### src/rtl/krz_uart_tx.sv
// krz_uart_tx: memory-mapped 8N1 UART transmitter with a circular transmit FIFO.
// Registers TXDATA (0x0), STATUS (0x4), BAUDDIV (0x8); every access gets a one-cycle ack.
module krz_uart_tx #(
    parameter int unsigned DEPTH       = 8,
    parameter logic [15:0] DEFAULT_DIV = 16'd207
) (
    input  logic        clk,
    input  logic        rstz,
    input  logic [7:0]  sys_adr_i,
    input  logic [31:0] sys_dat_i,
    output logic [31:0] sys_dat_o,
    input  logic        sys_stb_i,
    input  logic        sys_we_i,
    output logic        sys_ack_o,
    output logic        txd,
    output logic        tx_empty_o
);
    localparam int unsigned     AW       = $clog2(DEPTH);
    localparam logic [AW:0]     FULL_CNT = DEPTH[AW:0];
    localparam logic [AW-1:0]   PTR_ONE  = 1;
    localparam logic [AW:0]     CNT_ONE  = 1;

    typedef enum logic [1:0] {StIdle, StStart, StData, StStop} state_e;

    logic            ack_q, ack_d;
    logic [31:0]     dat_q, dat_d;
    logic [15:0]     div_q, div_d;
    logic [AW-1:0]   wr_ptr_q, wr_ptr_d, rd_ptr_q, rd_ptr_d;
    logic [AW:0]     count_q, count_d;
    state_e          state_q, state_d;
    logic [15:0]     baud_cnt_q, baud_cnt_d;
    logic [7:0]      shreg_q, shreg_d;
    logic [2:0]      bit_idx_q, bit_idx_d;
    logic            txd_q, txd_d;
    logic            tx_empty_q, tx_empty_d;
    logic [7:0]      mem_q [DEPTH];

    logic            accept, mapped, push, pop, fifo_full, fifo_empty, bit_end;
    logic [1:0]      reg_sel;
    logic [31:0]     rdata;
    logic            unused_bits;

    assign unused_bits = ^{sys_dat_i[31:16], sys_adr_i[1:0]};

    // Bus decode and register file
    always_comb begin
        accept     = sys_stb_i && !ack_q;
        mapped     = (sys_adr_i[7:4] == 4'h0);
        reg_sel    = sys_adr_i[3:2];
        fifo_full  = (count_q == FULL_CNT);
        fifo_empty = (count_q == '0);
        // Fullness is judged on the pre-pop count, so a same-cycle pop never rescues a push.
        push       = accept && sys_we_i && mapped && (reg_sel == 2'd0) && !fifo_full;
        ack_d      = accept;
        dat_d      = dat_q;
        div_d      = div_q;
        rdata      = '0;
        if (mapped) begin
            case (reg_sel)
                2'd1:    rdata = {29'd0, state_q != StIdle, fifo_empty, fifo_full};
                2'd2:    rdata = {16'd0, div_q};
                default: rdata = '0;
            endcase
        end
        if (accept) begin
            if (sys_we_i) begin
                if (mapped && reg_sel == 2'd2) begin
                    div_d = sys_dat_i[15:0];
                end
            end else begin
                dat_d = rdata;
            end
        end
    end

    // Shifter FSM: every bit reloads baud_cnt from BAUDDIV, so a divisor change lands on a boundary.
    always_comb begin
        state_d    = state_q;
        baud_cnt_d = baud_cnt_q;
        shreg_d    = shreg_q;
        bit_idx_d  = bit_idx_q;
        txd_d      = txd_q;
        pop        = 1'b0;
        bit_end    = (baud_cnt_q == 16'd0);
        unique case (state_q)
            StIdle: begin
                txd_d = 1'b1;
                if (!fifo_empty) begin
                    pop        = 1'b1;
                    shreg_d    = mem_q[rd_ptr_q];
                    baud_cnt_d = div_q;
                    txd_d      = 1'b0;
                    state_d    = StStart;
                end
            end
            StStart: begin
                if (bit_end) begin
                    txd_d      = shreg_q[0];
                    bit_idx_d  = 3'd0;
                    baud_cnt_d = div_q;
                    state_d    = StData;
                end else begin
                    baud_cnt_d = baud_cnt_q - 16'd1;
                end
            end
            StData: begin
                if (bit_end) begin
                    baud_cnt_d = div_q;
                    if (bit_idx_q == 3'd7) begin
                        txd_d   = 1'b1;
                        state_d = StStop;
                    end else begin
                        shreg_d   = {1'b0, shreg_q[7:1]};
                        txd_d     = shreg_q[1];
                        bit_idx_d = bit_idx_q + 3'd1;
                    end
                end else begin
                    baud_cnt_d = baud_cnt_q - 16'd1;
                end
            end
            StStop: begin
                if (bit_end) begin
                    if (!fifo_empty) begin
                        pop        = 1'b1;
                        shreg_d    = mem_q[rd_ptr_q];
                        baud_cnt_d = div_q;
                        txd_d      = 1'b0;
                        state_d    = StStart;
                    end else begin
                        state_d = StIdle;
                    end
                end else begin
                    baud_cnt_d = baud_cnt_q - 16'd1;
                end
            end
            default: state_d = StIdle;
        endcase
    end

    always_comb begin
        wr_ptr_d = push ? wr_ptr_q + PTR_ONE : wr_ptr_q;
        rd_ptr_d = pop ? rd_ptr_q + PTR_ONE : rd_ptr_q;
        count_d  = count_q;
        if (push && !pop) begin
            count_d = count_q + CNT_ONE;
        end else if (!push && pop) begin
            count_d = count_q - CNT_ONE;
        end
        tx_empty_d = (count_d == '0) && (state_d == StIdle);
    end

    always_ff @(posedge clk) begin
        if (!rstz) begin
            ack_q      <= 1'b0;
            dat_q      <= '0;
            div_q      <= DEFAULT_DIV;
            wr_ptr_q   <= '0;
            rd_ptr_q   <= '0;
            count_q    <= '0;
            state_q    <= StIdle;
            baud_cnt_q <= '0;
            shreg_q    <= '0;
            bit_idx_q  <= '0;
            txd_q      <= 1'b1;
            tx_empty_q <= 1'b1;
        end else begin
            ack_q      <= ack_d;
            dat_q      <= dat_d;
            div_q      <= div_d;
            wr_ptr_q   <= wr_ptr_d;
            rd_ptr_q   <= rd_ptr_d;
            count_q    <= count_d;
            state_q    <= state_d;
            baud_cnt_q <= baud_cnt_d;
            shreg_q    <= shreg_d;
            bit_idx_q  <= bit_idx_d;
            txd_q      <= txd_d;
            tx_empty_q <= tx_empty_d;
        end
    end

    // Storage needs no reset; the pointers define which entries are live.
    always_ff @(posedge clk) begin
        if (push) begin
            mem_q[wr_ptr_q] <= sys_dat_i[7:0];
        end
    end

    assign sys_ack_o  = ack_q;
    assign sys_dat_o  = dat_q;
    assign txd        = txd_q;
    assign tx_empty_o = tx_empty_q;

endmodule

### config.mk
export PLATFORM = ihp-sg13g2
export DESIGN_NAME = krz_uart_tx
export DESIGN_NICKNAME = d
export VERILOG_FILES = /design/src/rtl/krz_uart_tx.sv
export SDC_FILE = /design/constraint.sdc
export NUM_CORES = 1
export LEC_CHECK = 0
export ABC_AREA = 0
export BUFFER_PORTS_ARGS = -buffer_cell sg13g2_buf_2
export CAP_MARGIN = 20
export CORE_ASPECT_RATIO = 1.2
export CORE_UTILIZATION = 53
export DETAILED_ROUTE_END_ITERATION = 8
export PLACE_DENSITY = 0.78
export SYNTH_ARGS = -nofsm -noshare
export SYNTH_HDL_FRONTEND = slang
export SYNTH_SLANG_ARGS = --single-unit
### constraint.sdc
create_clock -name clk -period 1.6 [get_ports clk]
set_input_delay 0.32 -clock clk [delete_from_list [all_inputs] [get_ports clk]]
set_output_delay 0.32 -clock clk [all_outputs]
set_load 0.1 [all_outputs]
==> impl_metrics.ini, run 1 <==
[final_layout]
fin_area_mm2 = 0.0165
n_antenna_cell = 0
drive_gt1_share_pct = 13.2
area_delta_synth_final_pct = 25.7
nFillCells = 1118
nets = 1010
finalNonFillerCells = 977
finish.utilization_pct = 67.7

[route]
drt.antenna.violating_nets = 0
drtIter0Drc = 369
wl_metal2_um = 13800
post-route-drc-count = 0
wl_per_cell_um = 24.5
drt_pass1_iterations = 4
vias = 5557
routed_via_density = 5.69
wl_metal4_um = 843
metal3_length_um = 9300
dr.max_layer_used = Metal5
totalWireLength_um = 23900

[timing]
fmax_mhz = 668
worstMarginPinSlew_ns = 0.314
max_slew_margin_pct = 87.5
hold_violations = 0
period_share_pct = 93.6
finalClockSkew_ns = 0.0129
drv_fanout = 1
setup-violations-final = 0
rsz0062_at_grt = yes
slew_viol_final = 0
timing.hold.ws_ns = 0.119
worst_slack_ns = 0.103
period_minus_slack_ns = 1.50
timing.setup.tns_ns = 0

[placement]
port_buffers = 44
dpl_cell_area_mm2 = 0.0148
dp_cells = 910
dpl.hpwl_um = 17700
globalplace.congestion = 0.459
dp_slack_ns = -0.0931

[yosys]
yosys_warnings = 1
synth_area_per_cell_um2 = 18.7
synth_area_mm2 = 0.0131
synth_flop_cell = dfrbpq_1
synthCells = 702
synth_cell_types = 34
synth_largest_area_cell = dfrbpq_1
ys_ff_latch = 141
netlist.area_leader.share_pct = 52.7
ys_seq_area_share_pct = 52.7
synthTopCellsByArea = dfrbpq_1, mux2_1, mux4_1

[die]
n_tap_cell = 0
coreArea_mm2 = 0.0243
fp-row-count = 45
initial_core_util_pct = 53.8
die_y_um = 207
io_pins = 79
fp.dieArea_mm2 = 0.0370
die_w_um = 179

[job]
cap_violations = 0

[global_route]
grt_antenna_before_repair = 0
grt_pass1_wl_um = 38100
overflow = 0
grt_max_degree = 17
grt_use_total_pct = 8.94
grt_pass1_vias = 5690

[pwr]
p_int_mw = 9.05
switching_power_mw = 2.75
ir_worst_vdd_v = 0.0116
p_leak_nw = 602
p_total_mw = 11.8
power.density_mw_per_mm2 = 716
sw_frac_of_total_pct = 23.3
p_comb_share_pct = 19.6
pwr-share-seq_pct = 44.4
clkPwrFrac_pct = 36.1

[cts]
h-tree-depth = 5
clk_latency_ns = 0.37
clkTransAtPathRegs_ns = 0.02
numCtsBuffers = 49
ctsHoldBuffers = 0
clockBufferDepth = 3
cts_tree = done
clock_tree.root_cell = buf_8
cts.sinks = 141

[status]
failed_checks = max-fanout violations
status = finished with violations

[worst_setup_path]
path_cells = nor4_2 -> buf_1 -> nand2_2 -> nor3_1 -> buf_8 -> buf_2 -> and2_1 -> o21ai_1 -> a221oi_1
end_kind = register
critical_path_arrival_ns = 1.72
critPathKind = register to register
timing.critical_path.buf_inv = 3
worstSetupStartpointType = register
crit_path_top_delay_cell = dfrbpq_1
cp_slowest_stage_delay_ns = 0.21
cp_max_fo = 8
required_ns = 1.82
crit_family = simple AND/OR/NAND/NOR gates

[hold_path]
hold_class = primary input to register
## power by group through the flow
stage / clock, mW / combinational [mW] / sequential (mW)
floorplan: 0 / 1.71 / 5.27
global placement: 0 / 2.18 / 5.26
detailed placement: 0 / 2.20 / 5.27
CTS: 4.29 / 2.22 / 5.23
global route: 4.46 / 2.52 / 5.26
finish: 4.26 / 2.31 / 5.24
## layout by cell type, fill, tap and decap left out, drive strengths merged, types with 3 or more instances in the layout
master  netlist  layout
buf          81     188
xnor2         9       9
nor3         16      16
and3          5       5
inv           8      21
and2         13      13
dfrbpq      141     141
mux2         72      72
mux4         16      16
xor2          6       6
nand3        23      23
or4           4       4
o21ai        35      35
nand2b       17      17
nand4         6       6
nand3b        4       4
or2           3       3
nand2        85      85
a22oi        15      15
nor2         47      47
a221oi       11      11
nor4          9       9
tielo         1      16
tiehi         1     141
nor2b        10      10
a21oi        58      58
## final cells by class
| type | instances | area, um2 | share of cell area [%] |
|---|---|---|---|
| multi-input cells | 470 | 5500 | 33.4 |
| inverters | 8 | 43.5 | 0.264 |
| clock inverters | 13 | 70.8 | 0.430 |
| clock buffers | 49 | 1500 | 9.13 |
| flip-flops and latches | 141 | 6910 | 41.9 |
| tie cells | 157 | 1140 | 6.92 |
| repair buffers | 139 | 1300 | 7.92 |
## flip-flops by register name, indices dropped and copies added (netlist names), 2 cells and up, named ones only
name and flops:
bit_idx_q 3, wr_ptr_q 3, div_q 16, rd_ptr_q 3, baud_cnt_q 16, state_q 2, mem_q 64, sys_dat_o 16
shreg_q 8, count_q 4
## cells by family (layout without fill, tap and decap cells)
group / Yosys count / in the layout / synth area share, %
simple gates: 246 / 246 / 16.4
mux: 88 / 88 / 14.6
flops: 141 / 141 / 52.7
buf+inv: 89 / 209 / 5.39
compound gates: 121 / 121 / 9.10
other cells: 2 / 157 / 0.111
xor+xnor: 15 / 15 / 1.66
## path summary, 6_finish.rpt
kind / cells after the start / from / slack, ns / endpoint
worst max-delay path: 9 / baud_cnt_q[1] / 0.10 / bit_idx_q[0]
worst min-delay path: 3 / sys_dat_i[13] / 0.12 / div_q[13]
worst max register to register: 9 / baud_cnt_q[1] / 0.10 / bit_idx_q[0]
worst min register to register: 2 / shreg_q[2] / 0.29 / shreg_q[2]
## Yosys cell counts (5+ instances only)
master    number
xor2_1         6
o21ai_1       35
nor3_1        16
nand2_1       83
nand2b_1      17
and2_1        13
nor2b_1        9
dfrbpq_1     141
nor4_1         5
buf_2         21
nand3_1       23
and3_1         5
mux2_1        72
nor2_1        47
buf_4          5
inv_1          8
mux4_1        16
nand4_1        6
buf_1         55
a221oi_1      11
xnor2_1        9
a21oi_1       58
a22oi_1       15
## per-layer routing
layer   vias up  GRT usage (%)
Metal1     2960              -
Metal2     2481           24.4
Metal3      113           12.4
Metal4        3          0.158
Metal5        -              0
## worst reg2reg max path, stage delays in order (launching register included)
cell	delay [ns]
dfrbpq_1	0.21
nor4_2	0.21
buf_1	0.13
nand2_2	0.10
nor3_1	0.21
buf_8	0.14
buf_2	0.09
and2_1	0.11
o21ai_1	0.06
a221oi_1	0.09
## repair_timing
action,in CTS,in global routing
setup buffers,0,5
gates resized for setup,0,6
endpoints found under the setup margin,0,25
(Power assumes the default switching activity.)
==> inputs of run 2 (changes only) <==
--- a/config.mk
+++ b/config.mk
@@ -9,9 +9,11 @@
 export BUFFER_PORTS_ARGS = -buffer_cell sg13g2_buf_2
 export CAP_MARGIN = 20
 export CORE_ASPECT_RATIO = 1.2
-export CORE_UTILIZATION = 53
+export CORE_UTILIZATION = 54
+export CTS_BUF_LIST = sg13g2_buf_8
+export CTS_CLUSTER_DIAMETER = 50
 export DETAILED_ROUTE_END_ITERATION = 8
-export PLACE_DENSITY = 0.78
+export PLACE_DENSITY = 0.79
 export SYNTH_ARGS = -nofsm -noshare
 export SYNTH_HDL_FRONTEND = slang
 export SYNTH_SLANG_ARGS = --single-unit
==> run 2 against run 1 <==
  * The run still ends with max-fanout violations unresolved
  * Non-clock buffer count fell by 11
  * Via count rose by 5.6%
  * Die area is 1.5% lower
  * Combinational power fell by 3%
  * First-iteration DRC count decreased by 2.2%
  * Final cell count down 1.1%
  * Flip-flop and latch count unchanged
  * Global-route usage rose by 0.42 points
  * Sequential power about the same
  * Routed wire length up 5.1%
  * Cell area shrank 3.0%
  * Critical path type unchanged
==> impl_metrics.ini, run 2 (same netlist as run 1, synthesis figures left out) <==
[status]
status = finished with violations
failed_checks = max-fanout violations

[hold_path]
hold_class = primary input to register

[timing]
max_slew_margin_pct = 84.9
setup-violations-final = 0
slew_viol_final = 0
finalClockSkew_ns = 0.00746
worst_slack_ns = 0.0822
period_share_pct = 94.9
period_minus_slack_ns = 1.52
drv_fanout = 1
fmax_mhz = 659
timing.setup.tns_ns = 0
hold_violations = 0
worstMarginPinSlew_ns = 0.379

[cts]
numCtsBuffers = 49
ctsHoldBuffers = 0
clk_latency_ns = 0.30
clockBufferDepth = 3
h-tree-depth = 5
cts_tree = done
cts.sinks = 141
clock_tree.root_cell = buf_8
clkTransAtPathRegs_ns = 0.03

[worst_setup_path]
crit_cells = 8
cp_max_fo = 7
endpoint = count_q[3]
required_ns = 1.78
r2r_end = count_q[3]
path_cells = nor4_2 -> nor2b_2 -> nand4_1 -> buf_2 -> o21ai_1 -> buf_2 -> mux2_1 -> a21o_1
critPathLaunch = baud_cnt_q[11]
worst_path_most_repeated_cell = buf_2
critPathKind = register to register
r2r-start = baud_cnt_q[11]
crit_family = simple AND/OR/NAND/NOR gates
worstSetupStartpointType = register
cp_slowest_stage_delay_ns = 0.23
critical_path_arrival_ns = 1.70
timing.critical_path.buf_inv = 2
r2r_setup_slack_ns = 0.08
reg2reg_depth = 8
end_kind = register
crit_path_top_delay_cell = nor2b_2

[final_layout]
area_delta_synth_final_pct = 21.9
fin_area_mm2 = 0.0160
multi_input_area_mm2 = 0.00547
largest_reg_flops = 64
final_cell_mix = dfrbpq_1, tiehi, nand2_1, mux2_1, buf_1
finish.utilization_pct = 67.8
n_antenna_cell = 0
nets = 999
top_register = mem_q
nFillCells = 1079
seqCellArea_mm2 = 0.00691
drive_gt1_share_pct = 12.6

[placement]
dpl.hpwl_um = 18800
port_buffers = 44
dp_slack_ns = -0.00981
globalplace.congestion = 0.498
dpl_cell_area_mm2 = 0.0147

[pwr]
power.density_mw_per_mm2 = 684
ir_worst_vdd_v = 0.0209
p_leak_nw = 576

[route]
drtIter0Drc = 361
metal3_length_um = 9450
totalWireLength_um = 25200
wl_metal2_um = 14200
drt_pass1_iterations = 5
wl_per_cell_um = 26.0
vias = 5867
post-route-drc-count = 0
drt.antenna.violating_nets = 0
routed_via_density = 6.07
wl_metal4_um = 1490

[global_route]
grt_pass1_vias = 5885
overflow = 0
grt_pass1_wl_um = 39600
grt_antenna_before_repair = 0
grt_use_total_pct = 9.36
grt_max_degree = 17

[die]
die_y_um = 206
die_w_um = 177
coreArea_mm2 = 0.0236
n_tap_cell = 0
fp-row-count = 44
fp.dieArea_mm2 = 0.0364
io_pins = 79
initial_core_util_pct = 55.6

[job]
cap_violations = 0
[run 2: cell types whose count changed in the layout (fill, tap and decap cells not counted), sizes merged]
cell  before  now
buf      188  177
[run 2: worst min path at each step]
stage             startpoint    endpoint  depth (start not counted)
2_1_floorplan     shreg_q[0]  shreg_q[0]                          2
3_3_place_gp      shreg_q[2]  shreg_q[2]                          2
3_5_place_dp      shreg_q[2]  shreg_q[2]                          2
4_1_cts        sys_dat_i[12]   div_q[12]                          3
5_1_grt        sys_dat_i[13]   div_q[13]                          3
6_report       sys_dat_i[13]   div_q[13]                          3
[run 2: final cells by class]
| cell class | count | share of cell area, % |
|---|---|---|
| Clock buffer | 49 | 7.24 |
| Tie cell | 157 | 7.13 |
| Multi-Input combinational cell | 470 | 34.3 |
| Inverter | 8 | 0.273 |
| Sequential cell | 141 | 43.2 |
| Clock inverter | 13 | 0.443 |
| Timing Repair Buffer | 128 | 7.41 |
[run 2: what timing repair did]
item	CTS	global route
setup buffers	0	6
pin swaps	1	1
cloned	0	0
resized for setup	0	4
endpoints found under the setup margin	1	21
[run 2: through the flow]
| stage | cells | hold WS, ns | power [mW] |
|---|---|---|---|
| global placement | 898 | 0.274 | 7.36 |
| finish | 966 | 0.200 | 10.9 |
| CTS | 960 | 0.190 | 10.9 |
| floorplan | 857 | 0.263 | 6.98 |
| global route | 966 | 0.178 | 11.3 |
| detailed placement | 898 | 0.278 | 7.43 |
[run 2: worst min-delay path, delay by kind of cell]
| kind | cells | cell delay (ns) |
|---|---|---|
| buffers and inverters | 1 | 0.06 |
| AO/OA/AOI/OAI | 1 | 0.05 |
| AND/OR/NAND/NOR | 1 | 0.04 |
[run 2: per-layer routing]
metal / vias to the layer above / share of wire (%) / global-route usage, %
Metal5: - / 0.064 / 0
Metal2: 2691 / 56 / 26.0
Metal4: 2 / 5.9 / 0.419
Metal1: 2934 / - / -
Metal3: 240 / 38 / 12.6
[run 2: power by group]
part           switching, mW  total [mW]  internal (mW)
sequential             0.165        5.24           5.08
combinational           1.32        2.25          0.927
clock                   1.18        3.44           2.26
total                   2.67        10.9           8.27
==> inputs of run 3 (changes only) <==
--- a/config.mk
+++ b/config.mk
@@ -6,13 +6,13 @@
 export NUM_CORES = 1
 export LEC_CHECK = 0
 export ABC_AREA = 0
-export BUFFER_PORTS_ARGS = -buffer_cell sg13g2_buf_2
 export CAP_MARGIN = 20
 export CORE_ASPECT_RATIO = 1.2
-export CORE_UTILIZATION = 54
+export CORE_UTILIZATION = 57
 export CTS_BUF_LIST = sg13g2_buf_8
 export CTS_CLUSTER_DIAMETER = 50
 export DETAILED_ROUTE_END_ITERATION = 8
+export DONT_BUFFER_PORTS = 1
 export PLACE_DENSITY = 0.79
 export SYNTH_ARGS = -nofsm -noshare
 export SYNTH_HDL_FRONTEND = slang
==> run 3 against run 2 <==
  * The run still ends with max-fanout violations unresolved
  * Sequential share of layout area is 1.0 points higher
  * Combinational power is 3% lower
  * Via count is 2.5% lower
  * Non-clock buffer count is 41 lower
  * Die area is 4.3% lower
  * Cell area is 2.2% lower
  * Highest routed layer unchanged
==> impl_metrics.ini, run 3 (same netlist as run 1, synthesis figures left out) <==
[status]
status = finished with violations
failed_checks = max-fanout violations

[cts]
clk_latency_ns = 0.30
ctsHoldBuffers = 0
cts.sinks = 141
clkTransAtPathRegs_ns = 0.03
numCtsBuffers = 49
clock_tree.root_cell = buf_8
h-tree-depth = 5
clockBufferDepth = 3
cts_tree = done

[pwr]
clkPwrFrac_pct = 31.2
sw_frac_of_total_pct = 24.1
p_comb_share_pct = 20.0
p_int_mw = 8.28
switching_power_mw = 2.63
ir_worst_vdd_v = 0.0130
p_leak_nw = 517
power.density_mw_per_mm2 = 698
pwr-share-seq_pct = 48.8

[global_route]
grt_pass1_wl_um = 38200
grt_pass1_vias = 5568
grt_antenna_before_repair = 0
overflow = 0
grt_use_total_pct = 9.52
grt_max_degree = 19

[timing]
finalClockSkew_ns = 0.00447
period_minus_slack_ns = 1.53
hold_violations = 0
rsz0062_at_grt = no
drv_fanout = 1
period_share_pct = 95.4
fmax_mhz = 655
timing.hold.ws_ns = 0.0935
slew_viol_final = 0
max_slew_margin_pct = 81.4
setup-violations-final = 0
worstMarginPinSlew_ns = 0.467

[placement]
dpl_cell_area_mm2 = 0.0142
dpl.hpwl_um = 18200
dp_cells = 846
port_buffers = 0
globalplace.congestion = 0.530

[final_layout]
nets = 958
largest_reg_flops = 64
area_delta_synth_final_pct = 19.2
finish.utilization_pct = 69.8
top_register = mem_q
final_common_cell = tiehi
final_cell_mix = tiehi, dfrbpq_1, nand2_1, mux2_1, buf_1
finalNonFillerCells = 925
n_antenna_cell = 0
drive_gt1_share_pct = 9.08
fin_area_mm2 = 0.0156
nFillCells = 1021

[route]
drtIter0Drc = 368
post-route-drc-count = 0
drt_pass1_iterations = 5
drt.antenna.violating_nets = 0
wl_per_cell_um = 26.5
totalWireLength_um = 24500
vias = 5718
routed_via_density = 6.18

[die]
fp-row-count = 43
n_tap_cell = 0
coreArea_mm2 = 0.0224
io_pins = 79
fp.dieArea_mm2 = 0.0349
die_y_um = 201
die_w_um = 173
initial_core_util_pct = 58.5

[worst_setup_path]
critPathKind = register to register
worstSetupStartpointType = register
end_kind = register
critical_path_arrival_ns = 1.69
required_ns = 1.76
reg2reg_depth = 8
cp_max_fo = 7

[hold_path]
hold_class = primary input to register
holdPathStages = 1

[job]
cap_violations = 0
run 3: changes by cell type in the layout (fill, tap and decap cells not counted), sizes merged:
cell  delta
buf     -41
run 3: worst max-delay path: stages, from the launching register on:
cell and delay, ns:
dfrbpq_2 0.20, nor4_2 0.19, nor2b_2 0.23, nand4_1 0.14, buf_2 0.12, a221oi_1 0.21, buf_2 0.15, a22oi_1 0.08
o21ai_1 0.07
run 3: final timing paths:
check                           slack, ns             to      startpoint
worst max-delay path                 0.07  baud_cnt_q[1]  baud_cnt_q[14]
worst min-delay path                 0.09     tx_empty_o            rstz
worst max register to register       0.07  baud_cnt_q[1]  baud_cnt_q[14]
worst min register to register       0.29     shreg_q[2]      shreg_q[2]
run 3: layout make-up:
cell class,count,area (um2),share of cell area (%)
Tie cell,157,1140,7.30
Inverter,8,43.5,0.279
Timing Repair Buffer,87,816,5.23
Sequential cell,141,6910,44.2
Multi-Input combinational cell,470,5480,35.1
Clock inverter,13,70.8,0.453
Clock buffer,49,1160,7.40
run 3: metrics by stage:
step	total power [mW]	TNS (ns)	setup WS (ns)
after floorplan	6.98	0	0.127
after global placement	7.30	0	0.0531
after detailed placement	7.36	-0.00344	-0.00206
after CTS	10.8	0	0.0256
after global routing	11.3	0	0.00209
final	10.9	0	0.0732
run 3: timing repair:
item	4_1_cts	5_1_grt
resized for setup	1	5
gates cloned	0	0
setup endpoints to repair	1	29
setup buffers	0	17
pin swaps	0	6
run 3: per-layer routing:
layer | vias up | global-route usage (%) | wire [um]
Metal2 | 2620 | 27.7 | 14000
Metal4 | 2 | 0.200 | 1350
Metal3 | 249 | 12.4 | 9130
Metal5 | - | 0 | 5
Metal1 | 2847 | - | -
run 3: power by group through the flow:
stage / Sequential [mW] / Clock (mW) / Combinational (mW)
2_1_floorplan: 5.27 / 0 / 1.71
3_3_place_gp: 5.35 / 0 / 1.95
3_5_place_dp: 5.36 / 0 / 2.00
4_1_cts: 5.32 / 3.42 / 2.02
5_1_grt: 5.35 / 3.58 / 2.35
6_report: 5.33 / 3.40 / 2.18
